File: config.mk
export PLATFORM = asap7
export DESIGN_NAME = center_stream
export DESIGN_NICKNAME = d
export VERILOG_FILES = /design/src/rtl/center_stream.sv
export SDC_FILE = /design/constraint.sdc
export NUM_CORES = 2
export LEC_CHECK = 0
export BUFFER_PORTS_ARGS = -buffer_cell BUFx2_ASAP7_75t_R
export CORE_MARGIN = 0.75
export CORE_UTILIZATION = 60
export CORNER = TC
export DETAILED_ROUTE_END_ITERATION = 8
export PLACE_DENSITY = 0.78
export SLEW_MARGIN = 20
export SYNTH_ARGS = -nofsm -noshare
export SYNTH_HDL_FRONTEND = slang
export SYNTH_SLANG_ARGS = --single-unit
File: constraint.sdc
# times in ps, capacitances in fF
create_clock -name clk -period 870 [get_ports clk]
set_clock_uncertainty 20 [all_clocks]
set_input_delay 174 -clock clk [delete_from_list [all_inputs] [get_ports clk]]
set_output_delay 174 -clock clk [all_outputs]
set_load 1 [all_outputs]
File: src/rtl/center_stream.sv
// center_stream: buffers one N_CH x N_SAMP frame and computes each channel's
// mean. It then streams every sample minus its channel mean, in input order.
// Build option: define CENTER_SAT_EN to saturate the difference to DATA_W.
// When it is undefined, the difference wraps to its DATA_W least significant bits.
module center_stream #(
  parameter int unsigned N_CH   = 8,
  parameter int unsigned N_SAMP = 8,
  parameter int unsigned DATA_W = 32,
  localparam int unsigned CH_W  = (N_CH > 1) ? $clog2(N_CH) : 1
) (
  input  logic              clk,
  input  logic              rst_n,
  input  logic              in_valid,
  output logic              in_ready,
  input  logic [DATA_W-1:0] in_data,
  output logic              out_valid,
  input  logic              out_ready,
  output logic [DATA_W-1:0] out_data,
  output logic [CH_W-1:0]   out_ch,
  output logic              out_last,
  output logic              busy
);

  localparam int unsigned SH     = $clog2(N_SAMP);
  localparam int unsigned ACC_W  = DATA_W + SH;
  localparam int unsigned TOTAL  = N_CH * N_SAMP;
  localparam int unsigned ADDR_W = $clog2(TOTAL);
  localparam int unsigned CNT_W  = ADDR_W + 1;

  typedef enum logic [1:0] {StLoad, StMean, StDrain} state_e;

  state_e                  state_q, state_d;
  logic                    rdy_q;
  logic [ADDR_W-1:0]       wr_cnt_q;
  logic [CH_W-1:0]         mean_cnt_q;
  logic [CNT_W-1:0]        rd_cnt_q;
  logic signed [ACC_W-1:0] sum_q [N_CH];
  logic [DATA_W-1:0]       mean_q [N_CH];
  logic [DATA_W-1:0]       buf_mem [TOTAL];

  // Read stage: holds the sample fetched one cycle ahead of the output register.
  logic                    rd_vld_q;
  logic [DATA_W-1:0]       rd_data_q;
  logic [CH_W-1:0]         rd_ch_q;
  logic                    rd_last_q;

  logic                    out_valid_q;
  logic [DATA_W-1:0]       out_data_q;
  logic [CH_W-1:0]         out_ch_q;
  logic                    out_last_q;

  logic                    in_fire, wr_last, mean_last, advance, issue, frame_done;
  logic [CH_W-1:0]         wr_ch;
  logic signed [ACC_W-1:0] in_ext;
  logic [DATA_W-1:0]       rd_mean, diff_res;

  // rdy_q keeps in_ready low for the first cycle after reset release.
  assign in_ready   = (state_q == StLoad) && rdy_q;
  assign in_fire    = in_valid && in_ready;
  assign wr_last    = wr_cnt_q == ADDR_W'(TOTAL - 1);
  assign wr_ch      = CH_W'(wr_cnt_q >> SH);
  assign in_ext     = {{SH{in_data[DATA_W-1]}}, in_data};
  assign mean_last  = mean_cnt_q == CH_W'(N_CH - 1);
  // Both pipeline stages move together whenever the output register can take data.
  assign advance    = (state_q == StDrain) && (!out_valid_q || out_ready);
  assign issue      = advance && (rd_cnt_q < CNT_W'(TOTAL));
  assign frame_done = (state_q == StDrain) && out_valid_q && out_ready && out_last_q;
  assign rd_mean    = mean_q[rd_ch_q];

  assign out_valid  = out_valid_q;
  assign out_data   = out_data_q;
  assign out_ch     = out_ch_q;
  assign out_last   = out_last_q;
  assign busy       = !((state_q == StLoad) && (wr_cnt_q == '0));

`ifdef CENTER_SAT_EN
  logic [DATA_W:0] diff;

  // Subtract in DATA_W+1 bits and clamp when the result leaves the DATA_W range.
  always_comb begin
    diff = {rd_data_q[DATA_W-1], rd_data_q} - {rd_mean[DATA_W-1], rd_mean};
    if (diff[DATA_W] != diff[DATA_W-1]) begin
      diff_res = diff[DATA_W] ? {1'b1, {(DATA_W-1){1'b0}}} : {1'b0, {(DATA_W-1){1'b1}}};
    end else begin
      diff_res = diff[DATA_W-1:0];
    end
  end
`else
  assign diff_res = rd_data_q - rd_mean;
`endif

  // State register.
  always_ff @(posedge clk or negedge rst_n) begin
    if (!rst_n) state_q <= StLoad;
    else        state_q <= state_d;
  end

  // Next-state logic: LOAD -> MEAN -> DRAIN -> LOAD.
  always_comb begin
    state_d = state_q;
    unique case (state_q)
      StLoad:  if (in_fire && wr_last) state_d = StMean;
      StMean:  if (mean_last) state_d = StDrain;
      StDrain: if (frame_done) state_d = StLoad;
      default: state_d = StLoad;
    endcase
  end

  // Frame buffer write; contents need no reset since each frame overwrites all entries.
  always_ff @(posedge clk) begin
    if (in_fire) buf_mem[wr_cnt_q] <= in_data;
  end

  // Load counter, per-channel sums and the one-channel-per-cycle mean computation.
  always_ff @(posedge clk or negedge rst_n) begin
    if (!rst_n) begin
      rdy_q      <= 1'b0;
      wr_cnt_q   <= '0;
      mean_cnt_q <= '0;
      for (int i = 0; i < int'(N_CH); i++) begin
        sum_q[i]  <= '0;
        mean_q[i] <= '0;
      end
    end else begin
      rdy_q <= 1'b1;
      if (in_fire) begin
        sum_q[wr_ch] <= sum_q[wr_ch] + in_ext;
        wr_cnt_q     <= wr_last ? '0 : wr_cnt_q + 1'b1;
      end
      if (state_q == StMean) begin
        // Arithmetic shift floors toward -inf; the mean always fits in DATA_W.
        mean_q[mean_cnt_q] <= DATA_W'(sum_q[mean_cnt_q] >>> SH);
        mean_cnt_q         <= mean_last ? '0 : mean_cnt_q + 1'b1;
      end
      if (frame_done) begin
        for (int i = 0; i < int'(N_CH); i++) sum_q[i] <= '0;
      end
    end
  end

  // Drain pipeline: buffer read stage feeding the registered, stallable output.
  always_ff @(posedge clk or negedge rst_n) begin
    if (!rst_n) begin
      rd_cnt_q    <= '0;
      rd_vld_q    <= 1'b0;
      rd_data_q   <= '0;
      rd_ch_q     <= '0;
      rd_last_q   <= 1'b0;
      out_valid_q <= 1'b0;
      out_data_q  <= '0;
      out_ch_q    <= '0;
      out_last_q  <= 1'b0;
    end else if (advance) begin
      out_valid_q <= rd_vld_q;
      out_data_q  <= diff_res;
      out_ch_q    <= rd_ch_q;
      out_last_q  <= rd_last_q && rd_vld_q;
      rd_vld_q    <= issue;
      if (issue) begin
        rd_data_q <= buf_mem[rd_cnt_q[ADDR_W-1:0]];
        rd_ch_q   <= CH_W'(rd_cnt_q >> SH);
        rd_last_q <= rd_cnt_q == CNT_W'(TOTAL - 1);
        rd_cnt_q  <= rd_cnt_q + 1'b1;
      end
      if (frame_done) rd_cnt_q <= '0;
    end
  end

endmodule
==> impl_summary.txt <==
----------------------------------------------------
[Setup path]
  Kind of start point of the critical path ... flop
  Source of the critical timing path ... rd_ch_q[0]$_DFFE_PN0P_
  Setup slack on the worst flop-to-flop path ... 108 ps
  Worst-case reg-to-reg path depth ... 14
  Data arrival time at the worst-slack endpoint ... 840 ps
  Terminus of the critical flop-to-flop path ... out_data[31]$_DFFE_PN0P_
  FF-to-FF Start ... rd_ch_q[0]$_DFFE_PN0P_
  Crit Path Max Fanout ... 141
  Capturing element type of the critical path ... flop
  Critical setup path kind ... flop to flop
  Endpoint required time on the critical path ... 948 ps

[Routing]
  Average wire per standard cell ... 3.08 um
  DRT Wirelength ... 47300 um
  Detailed-route DRC error count ... 0
  Total vias in the final route ... 134000
  First-pass DRT Iterations ... 6
  Residual antenna-violating net count after detailed routing ... 0
  Iteration-0 DRC count of the detailed router ... 3923
  DR vias/cell ... 8.70

[Yosys]
  Distinct cells, synth ... 48
  Average cell area after synthesis ... 0.129 um2
  XOR/XNOR share of the synthesized area ... 1.07%
  Number of storage elements in the synthesis netlist ... 2677
  Largest family of logic cells by synthesized area ... compound AO/OA/AOI/OAI gates
  Synthesized instance count ... 14900
  Share of synthesized flip-flops with an asynchronous set or reset ... 23.5%
  Netlist area before placement ... 0.00192 mm2
  Adder and majority gate portion of the synthesized area ... 0.349%
  Total of warnings raised by yosys ... 1
  Area share of and/or/nand/nor cells after synthesis ... 22.0%
  Share of the synthesized area in compound gates (AO/OA/AOI/OAI) ... 26.8%
  Sequential cell area fraction in the yosys report ... 43.5%
  Top FF cell, synth ... DFFHQNx1_ASAP7_75t_R

[Timing]
  Setup TNS ... 0 ps
  Final period utilization ... 87.5%
  Final-report max-slew violation count ... 0
  Endpoints failing setup ... 0
  Slew HR ... 3.33%
  Hold Vio Cnt, Final ... 0
  Least-Margin Pin Slew ... 309 ps
  Post-Route Hold Slack ... 37.7 ps
  Final min period ... 762 ps
  Unrepaired setup endpoints after global routing ... no
  Highest achievable clock rate ... 1.31 GHz

[CTS]
  CTS-repair resized insts ... 0
  Clock Pin Slew Worst Setup and Hold Paths ... 16 ps
  CTS root buf ... BUFx16f_ASAP7_75t_R
  Number of buffers created by CTS ... 148
  Worst-skew pair later-pin latency ... 131 ps
  Post-CTS setup buffer count ... 0
  H-tree lvl count ... 4
  Hold buffer count at cts ... 0
  TritonCTS Sinks ... 2677
  Maximum count of clock buffers along a single path ... 4
  TritonCTS clock tree ... built

[Hold path]
  Sink of the worst hold path ... sum_q[27]$_DFFE_PN0P_
  Min-Delay Path Class ... flop to flop
  Worst hold stages ... 1
  Hold path start ... sum_q[27]$_DFFE_PN0P_

[Cells and area]
  Leading cell types in the layout, fill and taps excluded ... 4170 x AO21x1_ASAP7_75t_R, 2316 x NOR2x1_ASAP7_75t_R, 2048 x DFFHQNx1_ASAP7_75t_R, 1112 x AND2x2_ASAP7_75t_R, 630 x TIEHIx1_ASAP7_75t_R
  Most common cell after layout, fill and taps aside ... AO21x1_ASAP7_75t_R
  Number of antenna diodes ... 0
  Fraction of layout instances using a drive strength above 1 ... 20.7%
  Post-layout nets ... 14700
  Final-layout fill cell count ... 16500
  Layout overhead on the synthesized area ... 3.50%

[Floorplan]
  Core area ... 0.00319 mm2
  Overall die height ... 58.1 um
  Number of placed I/O pins ... 75
  Starting density of the core ... 60.2%
  Core Rows ... 209
  Area of the die ... 0.00337 mm2
  Chip Width ... 58.1 um

[Placement]
  DP Wirelength ... 29000 um
  IO Port Bufs ... 74
  Placer Congestion ... 0.633

[Power]
  Static Leak ... 1770 nW
  Power per cell area ... 8140 mW/mm2
  Max rail drop VDD ... 0.00610 V
  Power, Total ... 16.2 mW

[Global route]
  Number of global-route vias before repair ... 115000
  Total Routing Usage GR ... 16.3%
  Wire length of the first global-routing pass ... 68800 um
  Remaining global-route overflow ... 0
  Largest net degree at the start of global routing ... 167

[Job]
  Max Cap Violations ... 0

[Outcome]
  Run status ... finished clean

----------------------------------------------------
==> power breakdown <==
part	leakage, nW	switching (mW)	internal [mW]
Combinational	1090	2.95	3.19
Sequential	552	0.929	5.81
Clock	126	1.34	1.95
Total	1770	5.22	11.0
==> synth_stat cells (126+ instances only) <==
master	count	share of area, %
OR3x1_ASAP7_75t_R	476	2.2
DFFASRHQNx1_ASAP7_75t_R	629	12
AND2x2_ASAP7_75t_R	1112	5.1
OR2x2_ASAP7_75t_R	240	1.1
NAND2x1_ASAP7_75t_R	434	2.0
AND3x1_ASAP7_75t_R	126	0.57
INVx1_ASAP7_75t_R	378	0.86
DFFHQNx1_ASAP7_75t_R	2048	31
BUFx2_ASAP7_75t_R	1377	5.2
OA21x2_ASAP7_75t_R	308	1.6
OAI21x1_ASAP7_75t_R	272	1.7
NOR2x1_ASAP7_75t_R	2316	11
AO21x1_ASAP7_75t_R	4170	19
OA211x2_ASAP7_75t_R	544	3.3
==> through the flow <==
stage	setup slack (ps)	instance area, um2	util (%)	instances
6_report	108	1990	62.3	15400
5_1_grt	91.2	1990	62.3	15400
4_1_cts	120	1980	62.1	15400
3_5_place_dp	122	1900	59.6	15100
3_3_place_gp	124	1900	59.6	15100
2_1_floorplan	237	1950	-	15500
==> worst max path at each step <==
stage               cells after the start                        to  slack, ps
detailed placement                     17    sum_q[203]$_DFFE_PN0P_        122
finish                                 14  out_data[31]$_DFFE_PN0P_        108
floorplan                              18     sum_q[28]$_DFFE_PN0P_        237
global placement                       17    sum_q[203]$_DFFE_PN0P_        124
CTS                                    17    sum_q[168]$_DFFE_PN0P_        120
global route                           17     sum_q[63]$_DFFE_PN0P_         91
==> flip-flops by register name (all words and copies together) (netlist names), 6 cells and up <==
register   count
rd_data_q     32
out_data      32
rd_cnt_q       7
mean_q       256
wr_cnt_q       6
sum_q        280
buf_mem     2048
==> layout make-up <==
| type | instances | area (um2) | share of cell area (%) |
|---|---|---|---|
| multi-input cells | 10400 | 965 | 48.5 |
| inverters | 379 | 16.8 | 0.847 |
| well taps | 629 | 18.3 | 0.922 |
| clock buffers | 222 | 75.3 | 3.79 |
| clock inverters | 43 | 5.80 | 0.292 |
| flip-flops and latches | 2677 | 836 | 42.0 |
| repair buffers | 363 | 43.6 | 2.19 |
| tie cells | 630 | 27.6 | 1.39 |
==> routing by layer <==
layer | share of wire [%] | track usage (%) | routed length, um
M2 | 33 | 38.9 | 15800
M3 | 48 | 33.4 | 22900
M4 | 16 | 4.78 | 7440
M5 | 2.3 | 2.50 | 1100
M6 | 0.14 | 0.0698 | 67
M7 | 0.011 | 0 | 5
==> logic make-up (layout without fill, tap and decap cells) <==
group           after synthesis  count (layout)
compound gates             5463            5463
fa+ha+maj                    50              50
buf+inv                    1788            1007
other cells                   1             630
xor+xnor                    128             128
flops                      2677            2677
simple gates               4800            4800
==> critical path, cell delays in order (launching register included) <==
cell and delay, ps:
DFFASRHQNx1_ASAP7_75t_R 119, BUFx10_ASAP7_75t_R 71, NAND2x1_ASAP7_75t_R 51, OA211x2_ASAP7_75t_R 35, OR3x1_ASAP7_75t_R 19, OA21x2_ASAP7_75t_R 29
XNOR2x2_ASAP7_75t_R 46, OR4x1_ASAP7_75t_R 44, OR3x1_ASAP7_75t_R 31, OA21x2_ASAP7_75t_R 29, OR3x1_ASAP7_75t_R 38, OR3x1_ASAP7_75t_R 31
OA211x2_ASAP7_75t_R 36, XOR2x2_ASAP7_75t_R 33, OA21x2_ASAP7_75t_R 20
Note: power is estimated with default switching activity, not from simulation.
